**src/rtl/core_lsu_wbuf_pkg.sv**
```systemverilog
// core_lsu_wbuf_pkg: store-buffer entry type, way-count default and one-hot drain FSM states
package core_lsu_wbuf_pkg;
  localparam int DWAY_CNT = 4;
  typedef struct packed {
    logic                uncached;
    logic [31:0]         paddr;
    logic [31:0]         wdata;
    logic [3:0]          strobe;
    logic [1:0]          size;
    logic [DWAY_CNT-1:0] sel;
  } wbuf_entry_t;
  typedef enum logic [3:0] {
    S_IDLE  = 4'b0001,
    S_CWR   = 4'b0010,
    S_UREQ  = 4'b0100,
    S_URESP = 4'b1000
  } wbuf_state_t;
endpackage

```
**src/rtl/core_lsu_wbuf_fifo.sv**
```systemverilog
// core_lsu_wbuf_fifo: circular entry FIFO; push_i/din_i in, pop_i, full_o/empty_o, head_o, mem_o + vld_o for hazard compare
module core_lsu_wbuf_fifo
  import core_lsu_wbuf_pkg::*;
#(
  parameter int DEPTH = 4
) (
  input  logic             clk,
  input  logic             rst_n,
  input  logic             push_i,
  input  wbuf_entry_t      din_i,
  input  logic             pop_i,
  output logic             full_o,
  output logic             empty_o,
  output wbuf_entry_t      head_o,
  output wbuf_entry_t      mem_o [DEPTH],
  output logic [DEPTH-1:0] vld_o
);
  localparam int PW = $clog2(DEPTH);
  localparam int CW = $clog2(DEPTH + 1);
  wbuf_entry_t   mem_q [DEPTH];
  logic [PW-1:0] head_q, tail_q;
  logic [CW-1:0] cnt_q;
  logic          do_push, do_pop;
  assign full_o  = cnt_q == CW'(DEPTH);
  assign empty_o = cnt_q == '0;
  assign do_push = push_i && !full_o;
  assign do_pop  = pop_i && !empty_o;
  assign head_o  = mem_q[head_q];
  assign mem_o   = mem_q;
  for (genvar i = 0; i < DEPTH; i++) begin : g_vld
    logic [PW-1:0] off;
    assign off      = PW'(i) - head_q;
    assign vld_o[i] = {1'b0, off} < cnt_q;
  end
  always_ff @(posedge clk) begin
    if (!rst_n) begin
      head_q <= '0;
      tail_q <= '0;
      cnt_q  <= '0;
    end else begin
      if (do_push) begin
        mem_q[tail_q] <= din_i;
        tail_q        <= tail_q + PW'(1);
      end
      if (do_pop) head_q <= head_q + PW'(1);
      cnt_q <= cnt_q + CW'(do_push) - CW'(do_pop);
    end
  end
endmodule

```
**src/rtl/core_lsu_wbuf.sv**
```systemverilog
// core_lsu_wbuf: in-order store buffer; ports we_* (M2 in), ram_* (cached drain), bus_* (uncached drain), chk_* (load hazard), drain_* (barrier), pending_write_o
module core_lsu_wbuf
  import core_lsu_wbuf_pkg::*;
#(
  parameter int DEPTH   = 4,
  parameter int WAY_CNT = DWAY_CNT
) (
  input  logic               clk,
  input  logic               rst_n,
  input  logic               we_valid_i,
  output logic               we_ready_o,
  input  logic               uncached_i,
  input  logic [31:0]        paddr_i,
  input  logic [31:0]        wdata_i,
  input  logic [3:0]         strobe_i,
  input  logic [1:0]         size_i,
  input  logic [WAY_CNT-1:0] we_sel_i,
  output logic               ram_we_o,
  input  logic               ram_ready_i,
  output logic [31:0]        ram_addr_o,
  output logic [31:0]        ram_wdata_o,
  output logic [3:0]         ram_strobe_o,
  output logic [WAY_CNT-1:0] ram_sel_o,
  output logic               bus_awvalid_o,
  input  logic               bus_awready_i,
  output logic [31:0]        bus_addr_o,
  output logic [31:0]        bus_wdata_o,
  output logic [3:0]         bus_strobe_o,
  output logic [1:0]         bus_size_o,
  input  logic               bus_bvalid_i,
  output logic               pending_write_o,
  input  logic [31:0]        chk_paddr_i,
  output logic               chk_hit_o,
  input  logic               drain_req_i,
  output logic               drain_done_o
);
  wbuf_state_t      state_q, state_d;
  wbuf_entry_t      din, head;
  wbuf_entry_t      mem [DEPTH];
  logic [DEPTH-1:0] vld, hit;
  logic             full, empty, push, pop, nxt_vld, nxt_unc;
  logic             ram_we_q, awvalid_q, uresp_q;
  logic             chk_unused;
  assign din = '{uncached: uncached_i, paddr: paddr_i, wdata: wdata_i, strobe: strobe_i, size: size_i, sel: we_sel_i};
  core_lsu_wbuf_fifo #(.DEPTH(DEPTH)) u_fifo (
    .clk    (clk),
    .rst_n  (rst_n),
    .push_i (push),
    .din_i  (din),
    .pop_i  (pop),
    .full_o (full),
    .empty_o(empty),
    .head_o (head),
    .mem_o  (mem),
    .vld_o  (vld)
  );
  assign we_ready_o = !full;
  assign push       = we_valid_i && !full;
  assign pop        = (state_q == S_CWR && ram_ready_i) || (state_q == S_UREQ && bus_awready_i);
  assign nxt_vld    = !empty || push;
  assign nxt_unc    = empty ? uncached_i : head.uncached;
  always_comb
    state_d = state_q == S_IDLE ? (nxt_vld ? (nxt_unc ? S_UREQ : S_CWR) : S_IDLE) :
              state_q == S_CWR  ? (ram_ready_i ? S_IDLE : S_CWR) :
              state_q == S_UREQ ? (bus_awready_i ? S_URESP : S_UREQ) :
              bus_bvalid_i ? S_IDLE : S_URESP;
  always_ff @(posedge clk) begin
    if (!rst_n) begin
      state_q   <= S_IDLE;
      ram_we_q  <= 1'b0;
      awvalid_q <= 1'b0;
      uresp_q   <= 1'b0;
    end else begin
      state_q   <= state_d;
      ram_we_q  <= state_d == S_CWR;
      awvalid_q <= state_d == S_UREQ;
      uresp_q   <= state_d == S_URESP;
    end
  end
  assign ram_we_o        = ram_we_q;
  assign ram_addr_o      = head.paddr;
  assign ram_wdata_o     = head.wdata;
  assign ram_strobe_o    = head.strobe;
  assign ram_sel_o       = head.sel;
  assign bus_awvalid_o   = awvalid_q;
  assign bus_addr_o      = head.paddr;
  assign bus_wdata_o     = head.wdata;
  assign bus_strobe_o    = head.strobe;
  assign bus_size_o      = head.size;
  assign pending_write_o = !empty || uresp_q;
  assign drain_done_o    = drain_req_i && !pending_write_o;
  for (genvar i = 0; i < DEPTH; i++) begin : g_hit
    assign hit[i] = vld[i] && mem[i].paddr[31:2] == chk_paddr_i[31:2];
  end
  assign chk_hit_o  = |hit;
  assign chk_unused = ^chk_paddr_i[1:0];
endmodule

```
**config.mk**
```make
export PLATFORM = ihp-sg13g2
export DESIGN_NAME = core_lsu_wbuf
export DESIGN_NICKNAME = d
export VERILOG_FILES = /design/src/rtl/core_lsu_wbuf_pkg.sv /design/src/rtl/core_lsu_wbuf_fifo.sv /design/src/rtl/core_lsu_wbuf.sv
export SDC_FILE = /design/constraint.sdc
export NUM_CORES = 1
export LEC_CHECK = 0
export ABC_CLOCK_PERIOD_IN_PS = 1220
export BUFFER_PORTS_ARGS = -buffer_cell sg13g2_buf_2
export CORE_ASPECT_RATIO = 1.5
export CORE_MARGIN = 22
export CORE_UTILIZATION = 42
export CTS_CLUSTER_DIAMETER = 100
export DETAILED_ROUTE_END_ITERATION = 6
export HOLD_SLACK_MARGIN = 0.02
export PLACE_DENSITY = 0.75
export SLEW_MARGIN = 20
export SYNTH_ARGS = -nofsm -noshare
export SYNTH_HDL_FRONTEND = slang
export SYNTH_HIERARCHICAL = 1
export SYNTH_SLANG_ARGS = --single-unit
```
**constraint.sdc**
```tcl
create_clock -name clk -period 1.22 [get_ports clk]
set_input_delay 0.061 -clock clk [delete_from_list [all_inputs] [get_ports clk]]
set_output_delay 0.061 -clock clk [all_outputs]
set_load 0.05 [all_outputs]
```
### After elaboration in Yosys (flattened, before gate mapping)

Cells that the tools add are included.

| storage, ports and cells | value |
|---|---|
| bits in registers | 314 |
| bits in latches | 0 |
| memory bits (writable) | 0 |
| ROM bits | 0 |
| input port bits | 114 |
| word-level logic and storage cells | 94 |
| memories kept | 0 |

| cells by class | value |
|---|---|
| $add $sub $neg | 8 |
| multiply operators | 0 |
| div/mod/pow operators | 0 |
| magnitude comparators | 7 |
| equality and inequality tests | 11 |
| shifts and indexed selects | 0 |
| muxes and demuxes | 15 |
| bitwise logic cells | 2 |
| reduce and logical (&&, ||, !) cells | 20 |

Operator list:

| cell | number |
|---|---|
| bitwise mux 300 bit | 1 |
| two-way mux 75 bit | 3 |
| binary-select mux 75 bit (select 2 bit) | 1 |
| demux 75 bit (select 2 bit) | 1 |
| == test 30 bit | 4 |
| two-way mux 4 bit | 5 |
| less-than comparator 2 x 3 -> 1 bit | 4 |
| logical AND 1 bit | 11 |
| == test 4 x 2 -> 1 bit, second input constant | 2 |
| == test 4 x 3 -> 1 bit, second input constant | 2 |
| greater-or-equal comparator 3 bit, second input constant | 2 |
| two-way mux 3 bit | 2 |
| NOT 2 -> 3 bit | 2 |
| adder 2 x 1 -> 2 bit, second input constant | 2 |
| == test 4 x 1 -> 1 bit, second input constant | 1 |
| == test 4 bit, second input constant | 1 |
| OR reduction 4 bit | 1 |
| subtractor 1 x 2 -> 2 bit, first input constant | 2 |
| subtractor 2 bit, first input constant | 2 |
| adder 3 x 1 -> 3 bit | 1 |
| == test 3 bit, second input constant | 1 |
| logical NOT 1 bit | 3 |
| logical NOT 3 bit | 1 |
| logical OR 1 bit | 3 |
| 5 further kinds | 5 |

### Logic depth before layout (Yosys ltp)

Gate-level depths: netlist of the first run.

| logic depth | value |
|---|---|
| depth in word-level cells | 9 |
| gate-level depth with buffers | 11 |

### By module

The synthesis of the first run kept the hierarchy.

Modules (own cells, without submodules):

| module | times used | cells each | area an instance (um^2) | sequential area each (um^2) |
|---|---|---|---|---|
| core_lsu_wbuf_fifo | 1 | 800 | 24775.6 | 15039.6 |
| core_lsu_wbuf | 1 | 266 | 3164.3 | 196.0 |

### Worst setup path before layout of the first run

No wires, ideal clock.

| timing path | value |
|---|---|
| path kind | flip-flop to output port |
| start | register u_fifo.cnt_q[2] |
| end | output drain_done_o |
| arrival time | 1.351 ns |
| data required time | 1.159 ns |
| path slack | -0.192 ns |
| stages on the path, launching flop included | 5 |
| buffers on the path | 1 |
| cells stage by stage | dfrbpq_1 buf_1 nor3_1 nand2b_1 nor2_1 |

| on the way | value |
|---|---|
| cells in the longest elaborated chain, start to end | 5 |

RTL lines:

| item | line | RTL |
|---|---|---|
| start, declared | core_lsu_wbuf_fifo.sv:22 | `logic [CW-1:0] cnt_q;` |
| start signal, assigned | core_lsu_wbuf_fifo.sv:46 | `cnt_q <= cnt_q + CW'(do_push) - CW'(do_pop);` |
| logical NOT 3 bit | core_lsu_wbuf_fifo.sv:25 | `assign empty_o = cnt_q == '0;` |
| via empty | core_lsu_wbuf.sv:41 | `logic full, empty, push, pop, nxt_vld, nxt_unc;` |
| logical NOT 1 bit | core_lsu_wbuf.sv:90 | `assign pending_write_o = !empty \|\| uresp_q;` |
| logical OR 1 bit | core_lsu_wbuf.sv:90 |  |
| via pending_write_o | core_lsu_wbuf.sv:31 | `output logic pending_write_o,` |
| logical NOT 1 bit | core_lsu_wbuf.sv:91 | `assign drain_done_o = drain_req_i && !pending_write_o;` |
| logical AND 1 bit | core_lsu_wbuf.sv:91 |  |
| end, declared | core_lsu_wbuf.sv:35 | `output logic drain_done_o` |

The timed path passes the listed nets, and every way through them passes these cells.

### Worst setup path in the final report of the first run

| timing path | value |
|---|---|
| start | register u_fifo.head_q[0] |
| end | output chk_hit_o |

| on the way | value |
|---|---|
| cells in the longest elaborated chain, start to end | 4 |
| elaborated cells on any way between the ends | 13 |
| those cells by class | add/sub: 4; order compare: 4; reduce/logical: 5 |

RTL lines:

| item | line | RTL |
|---|---|---|
| start, declared | core_lsu_wbuf_fifo.sv:21 | `logic [PW-1:0] head_q, tail_q;` |
| start signal, assigned | core_lsu_wbuf_fifo.sv:45 | `if (do_pop) head_q <= head_q + PW'(1);` |
| subtractor 2 bit | core_lsu_wbuf_fifo.sv:32 | `assign off = PW'(i) - head_q;` |
| less-than comparator 2 x 3 -> 1 bit | core_lsu_wbuf_fifo.sv:33 | `assign vld_o[i] = {1'b0, off} < cnt_q;` |
| via vld[2] | core_lsu_wbuf.sv:40 | `logic [DEPTH-1:0] vld, hit;` |
| logical AND 1 bit | core_lsu_wbuf.sv:93 | `assign hit[i] = vld[i] && mem[i].paddr[31:2] == chk_paddr_i[31:2];` |
| OR reduction 4 bit | core_lsu_wbuf.sv:95 | `assign chk_hit_o = \|hit;` |
| end, declared | core_lsu_wbuf.sv:33 | `output logic chk_hit_o,` |

The timed path passes the listed nets, and every way through them passes these cells.

==> results of run 1 <==
[synthesized netlist by cell type, drive strengths merged]
cell type,n
a221oi,1
or2,4
nand3b,1
o21ai,8
buf,125
and4,1
nor4,17
a22oi,1
xor2,44
or4,1
a21oi,9
tiehi,2
and3,1
mux2,303
xnor2,79
inv,9
nand2b,4
nand4,29
nand2,10
nand3,6
mux4,75
nor2b,8
dfrbpq,311
nor2,15
nor3,2
[where the power goes]
group          internal, uW  total [uW]  switching, uW
Combinational          4040        8250           4210
Sequential            17500       18800           1260
Clock                  5840        8860           3020
Total                 27400       35900           8480
[per-layer routing]
layer	track usage	wire length, um	vias to the layer above
Metal1	-	-	5353
Metal2	0.230	33900	4979
Metal3	0.135	26800	240
Metal4	0.00240	1590	2
Metal5	0	28	-
[flip-flops by register name (all words and copies together), names as in the netlist]
name,cells
state_q,4
u_fifo/head_q,2
u_fifo/mem_o,300
u_fifo/tail_q,2
u_fifo/cnt_q,3
[what timing repair did]
item,4_1_cts,5_1_grt
pin swaps,9,5
setup endpoints to repair,429,453
setup buffers,30,6
hold endpoints to repair,305,0
resized for setup,293,29
hold buffers,78,0
[critical path, delay by kind of cell (launching register included)]
family,cells,cell delay [ns]
AOI/OAI and AO/OA,2,0.23
muxes,1,0.13
buffers and inverters,1,0.14
and+or+nand+nor,4,0.55
DFF,1,0.21
[cells by family (layout without fill, tap and decap cells)]
kind of cell / count (synthesis) / count (layout) / share of synthesized area
xor gates and xnor gates: 123 / 123 / 0.0639
buffers and inverters: 134 / 571 / 0.0500
other: 2 / 311 / 0.000520
AOI/OAI and AO/OA: 19 / 19 / 0.00643
DFF: 311 / 311 / 0.545
muxes: 378 / 378 / 0.299
and+or+nand+nor: 99 / 99 / 0.0348
[layout by cell type (no fill, tap or decap), types with 43 or more instances in the layout]
| master | netlist | final |
|---|---|---|
| xor2_1 | 44 | 44 |
| buf_16 | 0 | 102 |
| tiehi | 2 | 311 |
| buf_8 | 23 | 43 |
| dlygate4sd3_1 | 0 | 78 |
| buf_2 | 22 | 151 |
| dfrbpq_1 | 311 | 307 |
| buf_1 | 77 | 56 |
| buf_4 | 3 | 131 |
| mux2_1 | 303 | 303 |
| mux4_1 | 75 | 75 |
| xnor2_1 | 79 | 79 |
[final timing paths]
kind                           from           endpoint  slack [ns]  cells after the start
hold reg to reg   u_fifo/mem_o[254]  u_fifo/mem_o[254]        0.31                      1
setup / recovery   u_fifo/head_q[0]          chk_hit_o       -0.36                      8
hold / removal         bus_bvalid_i         state_q[3]        0.09                      4
setup reg to reg    u_fifo/cnt_q[1]   u_fifo/mem_o[80]       -0.12                     12
[final cells by class]
class / instances / area, sq um
tie cells: 311 / 2260
inverters: 9 / 56.2
clock inverters: 1 / 5.44
flip-flops and latches: 311 / 15200
repair buffers: 512 / 8370
fillers: 2941 / 26500
multi-input cells: 619 / 11300
clock buffers: 49 / 2220
[through the flow]
stage / hold WS [ns] / util / setup TNS [ns]
6_report: 0.0950 / 0.599 / -23.26
4_1_cts: 0.0395 / 0.594 / -19.66
2_1_floorplan: 0.146 / - / -0.250
3_5_place_dp: 0.277 / 0.501 / -21.36
3_3_place_gp: 0.275 / 0.501 / -15.22
5_1_grt: 0.0679 / 0.599 / -61.40
==> results.json, run 1 <==
{
  "status": "finished with violations",
  "violations": "negative setup slack",
  "cts_root_buffer": "buf_16",
  "p_per_area_nw_per_um2": 908,
  "num_tap_cells": 0,
  "drv_fanout": 0,
  "crit_type": "flip-flop to output pin",
  "viasPerCell": 5.84,
  "p_leak_uw": 2.08,
  "post-route-period-util": 1.30,
  "dpl-instance-area_sq_um": 33000,
  "synth_top_cell_area_share": 0.545,
  "cts.clk_slew.worst_paths_ns": 0.02,
  "avgSynthCellArea_sq_um": 26.2,
  "grt_pass1_wl_um": 91300,
  "drv_slew": 0,
  "final_cell_area_sq_um": 39500,
  "stdcell_count": 1812,
  "ios": 262,
  "start_util": 0.424,
  "setup.worst_path.start_class": "flip-flop",
  "num_vias": 10600,
  "chipHeight_um": 360,
  "core_sq_um": 66000,
  "cts.sinks": 311,
  "globalRouteOverflowTotal": 0,
  "ys_types": 32,
  "insertion_delay_ns": 0.27,
  "post-place-ws_ns": -0.118,
  "setup_viol": 359,
  "final_nets": 1926,
  "hp-class": "input port to flip-flop",
  "yosysSeqAreaShare": 0.545,
  "gp_congestion": 0.581,
  "die_area_sq_um": 91600,
  "fin_crit_ns": 1.58,
  "cts_tree": "done",
  "wl_per_cell_um": 34.4,
  "antenna_found_initial": 0,
  "syn_area_sq_um": 27900,
  "ant_nets": 0,
  "synth_top_cell_by_area": "dfrbpq_1",
  "finClkSkew_ns": 0.00503,
  "worst_slew_pin_slew_ns": 0.235,
  "fp.dieW_um": 255,
  "relSlewSlack": 0.906,
  "synth_warnings": 4,
  "fp-row-count": 83,
  "power_uw": 35900,
  "drc": 0,
  "max_stage_delay_ns": 0.21,
  "syn_inst": 1066,
  "synthTopCellsByArea": "dfrbpq_1, mux2_1, mux4_1",
  "drtPass1Iterations": 5,
  "worstPathArrival_ns": 1.52,
  "layout_setup_ws_ns": -0.362,
  "rsz0062_at_grt": "yes",
  "grt_pass1_vias": 11400,
  "worst_ir_drop_vdd_mv": 20.5,
  "dp_hpwl_um": 47000,
  "hold_violations": 0,
  "required_ns": 1.16,
  "area_delta_synth_final_pct": 41.4,
  "post-place-cells": 1658,
  "ys_ff_latch": 311,
  "grt_max_degree": 9,
  "drive_above_1_share": 0.247,
  "insertedDiodeCount": 0,
  "cpMaxStageDelayCell": "dfrbpq_2",
  "postRouteWirelength_um": 62300,
  "fmax_mhz": 632,
  "cts_buffer_depth": 3,
  "end_kind": "output pin",
  "portBuffers": 259,
  "cts_max_level": 3,
  "max_cap_violations": 0,
  "grtUsageTotal": 0.0890,
  "path_max_fanout": 4,
  "cts_inserted_buffers": 48,
  "cp_cell_sequence": "o21ai_1 -> mux2_1 -> o21ai_1 -> nand4_1 -> nor4_2 -> nand4_1 -> nand4_1 -> buf_4",
  "drtIter0Drc": 493,
  "cp_common_cell": "nand4_1"
}
(Power assumes the default switching activity.)
==> run 2: changes to the inputs <==
CORE_MARGIN = unset   (was 22)
==> results.json, run 2 (synthesis gave the netlist of run 1 again) <==
{
  "dpl-instance-area_sq_um": 33300,
  "fp.dieW_um": 246,
  "fmax_mhz": 628,
  "post-route-period-util": 1.31,
  "clkPwrFrac": 0.246,
  "worstPathArrival_ns": 1.53,
  "p_leak_uw": 2.05,
  "finClkSkew_ns": 0.0130,
  "rsz0062_at_grt": "yes",
  "area_delta_synth_final_pct": 41.7,
  "p_per_area_nw_per_um2": 915,
  "power_uw": 36200,
  "ant_nets": 0,
  "post-place-ws_ns": -0.143,
  "cts_buffer_depth": 3,
  "fin_crit_ns": 1.59,
  "crit_family": "simple AND/OR/NAND/NOR gates",
  "cp_common_cell": "nand4_1",
  "largest_reg_flops": 300,
  "wl_per_cell_um": 34.0,
  "rr_worst_depth": 11,
  "p_seq_frac": 0.517,
  "status": "finished with violations",
  "cts_max_level": 3,
  "drv_fanout": 0,
  "core_sq_um": 66000,
  "dp_hpwl_um": 44900,
  "crit_type": "flip-flop to output pin",
  "hold_violations": 0,
  "max_cap_violations": 0,
  "cp_cell_sequence": "buf_1 -> nand3_1 -> a21oi_1 -> or2_1 -> nand4_1 -> nor4_2 -> nand4_1 -> nand4_1 -> buf_4",
  "switching_share": 0.237,
  "portBuffers": 259,
  "worst_slew_pin_slew_ns": 0.256,
  "required_ns": 1.16,
  "relSlewSlack": 0.898,
  "cts_tree": "done",
  "cts_inserted_buffers": 48,
  "viasPerCell": 5.77,
  "post-place-cells": 1666,
  "layout_setup_ws_ns": -0.372,
  "fillers": 3016,
  "stdcell_count": 1843,
  "cp_num_buf_inv": 2,
  "net-switching-power_uw": 8600,
  "drc": 0,
  "insertion_delay_ns": 0.28,
  "die_area_sq_um": 86200,
  "ios": 262,
  "min_delay_path_depth": 4,
  "drive_above_1_share": 0.242,
  "insertedDiodeCount": 0,
  "hp-class": "input port to flip-flop",
  "grt_pass1_wl_um": 88400,
  "drtIter0Drc": 644,
  "end_kind": "output pin",
  "mostFrequentLayoutCell": "tiehi",
  "gp_congestion": 0.555,
  "final_nets": 1957,
  "globalRouteOverflowTotal": 0,
  "start_util": 0.424,
  "max_stage_delay_ns": 0.20,
  "antenna_found_initial": 0,
  "drtPass1Iterations": 6,
  "grt_pass1_vias": 11300,
  "chipHeight_um": 351,
  "cts_root_buffer": "buf_16",
  "num_vias": 10600,
  "fp-row-count": 83,
  "postRouteWirelength_um": 62800,
  "worst-path-stages": 9,
  "most-common-layout-cells": "tiehi, dfrbpq_1, mux2_1, buf_2, buf_4",
  "setup_viol": 212,
  "cts.clk_slew.worst_paths_ns": 0.02,
  "path_max_fanout": 4,
  "worst_ir_drop_vdd_mv": 8.65,
  "drv_slew": 0,
  "grt_max_degree": 9,
  "final_cell_area_sq_um": 39600,
  "num_tap_cells": 0,
  "pwr-share-comb": 0.237,
  "cpMaxStageDelayCell": "dfrbpq_2",
  "setup.worst_path.start_class": "flip-flop",
  "hold_ws_ns": 0.0859,
  "cts.sinks": 311,
  "p_int_uw": 27600,
  "grtUsageTotal": 0.0904,
  "violations": "negative setup slack"
}
## run 2: cell types whose count changed in the layout (fill, tap and decap cells not counted), sizes merged
cell	previous run	this run
buf	483	513
dlygate4sd3	78	79
## run 2: metal layers
metal | up-vias | part of all wire | wire (um) | global-route usage
Metal5 | - | 0 | 0 | 0
Metal4 | 0 | 0.023 | 1470 | 0.00107
Metal3 | 210 | 0.41 | 25700 | 0.134
Metal2 | 5023 | 0.57 | 35500 | 0.238
Metal1 | 5405 | - | - | -
## run 2: power by group through the flow
stage	clock network [uW]	registers (uW)	logic, uW
after floorplan	0	18400	5260
after global placement	0	18700	7140
after detailed placement	0	18800	7210
after CTS	8980	18700	8140
after global routing	9330	19000	9010
final	8910	18700	8580
## run 2: path summary, 6_finish.rpt
check                                 startpoint           endpoint  slack, ns
worst min-delay path                bus_bvalid_i         state_q[3]       0.09
worst max-delay path             u_fifo/cnt_q[1]          chk_hit_o      -0.37
worst max register to register   u_fifo/cnt_q[0]  u_fifo/mem_o[118]      -0.08
worst min register to register  u_fifo/mem_o[81]   u_fifo/mem_o[81]       0.31
## run 2: through the flow
stage | TNS [ns] | utilization
floorplan | -0.250 | -
global placement | -15.51 | 0.505
detailed placement | -21.16 | 0.505
CTS | -17.86 | 0.582
global route | -47.40 | 0.600
finish | -10.32 | 0.600
## run 2: cell type report
class	count	area, sq um	area share
Timing Repair Buffer	543	8430	0.213
Clock buffer	49	2220	0.0561
Clock inverter	1	5.44	0.000137
Inverter	9	54.4	0.00137
Sequential cell	311	15200	0.385
Tie cell	311	2260	0.0570
Multi-Input combinational cell	619	11400	0.287
## run 2: what timing repair did
item,CTS,global route
setup buffers,10,40
hold buffers,78,1
gates resized for setup,223,83
hold endpoints to repair,303,1
pin swaps,8,9
endpoints found under the setup margin,418,427
## run 2: tightest hold or removal path, delay by kind of cell
kind	cells	cell delay, ns
and+or+nand+nor	1	0.05
AOI/OAI and AO/OA	2	0.14
buffers and inverters	1	0.06
==> run 3: changes to the inputs <==
PLACE_DENSITY = 0.74   (was 0.75)
==> results.json, run 3 (synthesis gave the netlist of run 1 again) <==
{
  "final_nets": 1959,
  "mostFrequentLayoutCell": "tiehi",
  "wl_per_cell_um": 33.6,
  "gp_congestion": 0.550,
  "layout_setup_ws_ns": -0.308,
  "rsz0062_at_grt": "yes",
  "grt_use_metal3": 0.131,
  "cts_root_buffer": "buf_16",
  "drc": 0,
  "grt_max_degree": 9,
  "post-route-period-util": 1.25,
  "postRouteWirelength_um": 62100,
  "required_ns": 1.16,
  "insertion_delay_ns": 0.27,
  "gr-max-usage-layer": "Metal2",
  "area_delta_synth_final_pct": 44.4,
  "p_leak_uw": 2.04,
  "post-place-ws_ns": -0.113,
  "cts.sinks": 311,
  "max_cap_violations": 0,
  "portBuffers": 259,
  "fp.dieW_um": 246,
  "end_kind": "output pin",
  "grt_pass1_wl_um": 88500,
  "hold_ws_ns": 0.0933,
  "setup.worst_path.start_class": "flip-flop",
  "finClkSkew_ns": 0.00474,
  "p_per_area_nw_per_um2": 900,
  "antenna_found_initial": 0,
  "relSlewSlack": 0.894,
  "drv_fanout": 0,
  "ios": 262,
  "fp-row-count": 83,
  "drv_slew": 0,
  "violations": "negative setup slack",
  "crit_type": "flip-flop to output pin",
  "grt_pass1_vias": 11200,
  "viasPerCell": 5.73,
  "hold_violations": 0,
  "grtUsageTotal": 0.0910,
  "insertedDiodeCount": 0,
  "largest_reg_flops": 300,
  "path_max_fanout": 5,
  "dp_hpwl_um": 46700,
  "cts.clk_slew.worst_paths_ns": 0.03,
  "dpl-instance-area_sq_um": 33100,
  "worst_ir_drop_vdd_mv": 9.42,
  "metal2_usage": 0.243,
  "drive_above_1_share": 0.246,
  "fmax_mhz": 654,
  "num_tap_cells": 0,
  "setup_viol": 200,
  "worst_slew_pin_slew_ns": 0.266,
  "hold_start": "bus_bvalid_i",
  "final_cell_area_sq_um": 40300,
  "cts_inserted_buffers": 48,
  "ant_nets": 0,
  "core_sq_um": 66000,
  "cts_buffer_depth": 3,
  "fin_crit_ns": 1.53,
  "cts_tree": "done",
  "worstPathArrival_ns": 1.47,
  "cp-startpoint": "u_fifo/cnt_q[1]",
  "start_util": 0.424,
  "hp-class": "input port to flip-flop",
  "grtUsagemetal4": 0.00295,
  "num_vias": 10600,
  "drtPass1Iterations": 5,
  "most-common-layout-cells": "tiehi, dfrbpq_1, mux2_1, buf_2, buf_4",
  "die_area_sq_um": 86200,
  "tns_ns": -7.05,
  "r2r_start": "u_fifo/cnt_q[0]",
  "drtIter0Drc": 597,
  "globalRouteOverflowTotal": 0,
  "status": "finished with violations",
  "cts_max_level": 3,
  "chipHeight_um": 351
}
-- run 3: layout make-up --
class	count	area, sq um
Tie cell	311	2260
Inverter	9	54.4
Sequential cell	311	15200
Timing Repair Buffer	545	9210
Multi-Input combinational cell	619	11300
Clock buffer	49	2220
Fill cell	2924	25600
Clock inverter	1	5.44
-- run 3: repair_timing --
action                                 CTS  global route
endpoints found under the hold margin  304             0
pin swaps                                4             8
setup endpoints to repair              418           436
resized for setup                      208           200
hold buffers                            78             0
setup buffers                            1            32
-- run 3: per-layer routing --
metal / vias to the layer above / wire (um) / part of all wire
Metal2: 4956 / 35300 / 0.57
Metal1: 5411 / - / -
Metal5: - / 0 / 0
Metal4: 0 / 1720 / 0.028
Metal3: 210 / 25100 / 0.40
-- run 3: metrics by stage --
step | std cells | util | power (uW)
after floorplan | 1375 | - | 23700
after global placement | 1686 | 0.503 | 25900
after detailed placement | 1686 | 0.503 | 26100
after CTS | 1815 | 0.578 | 35800
after global routing | 1845 | 0.612 | 37400
final | 1845 | 0.612 | 36300
-- run 3: worst max-delay path, stage by stage (launching register included) --
cell and delay, ns:
dfrbpq_2 0.20, buf_1 0.08, nand3_1 0.10, a21oi_1 0.11, or2_1 0.10, nand4_1 0.11, nor4_1 0.16, nand4_1 0.13
nand4_1 0.07, buf_4 0.14
-- run 3: final timing paths --
path / to / slack, ns / depth (start not counted)
worst max-delay path: chk_hit_o / -0.31 / 9
worst min-delay path: state_q[3] / 0.09 / 4
worst max register to register: u_fifo/mem_o[99] / -0.08 / 11
worst min register to register: u_fifo/mem_o[182] / 0.31 / 1
-- run 3: power by group --
group	internal, uW	switching [uW]	total [uW]
logic	4380	4310	8690
clock network	5850	3060	8910
registers	17500	1200	18700
total	27700	8580	36300
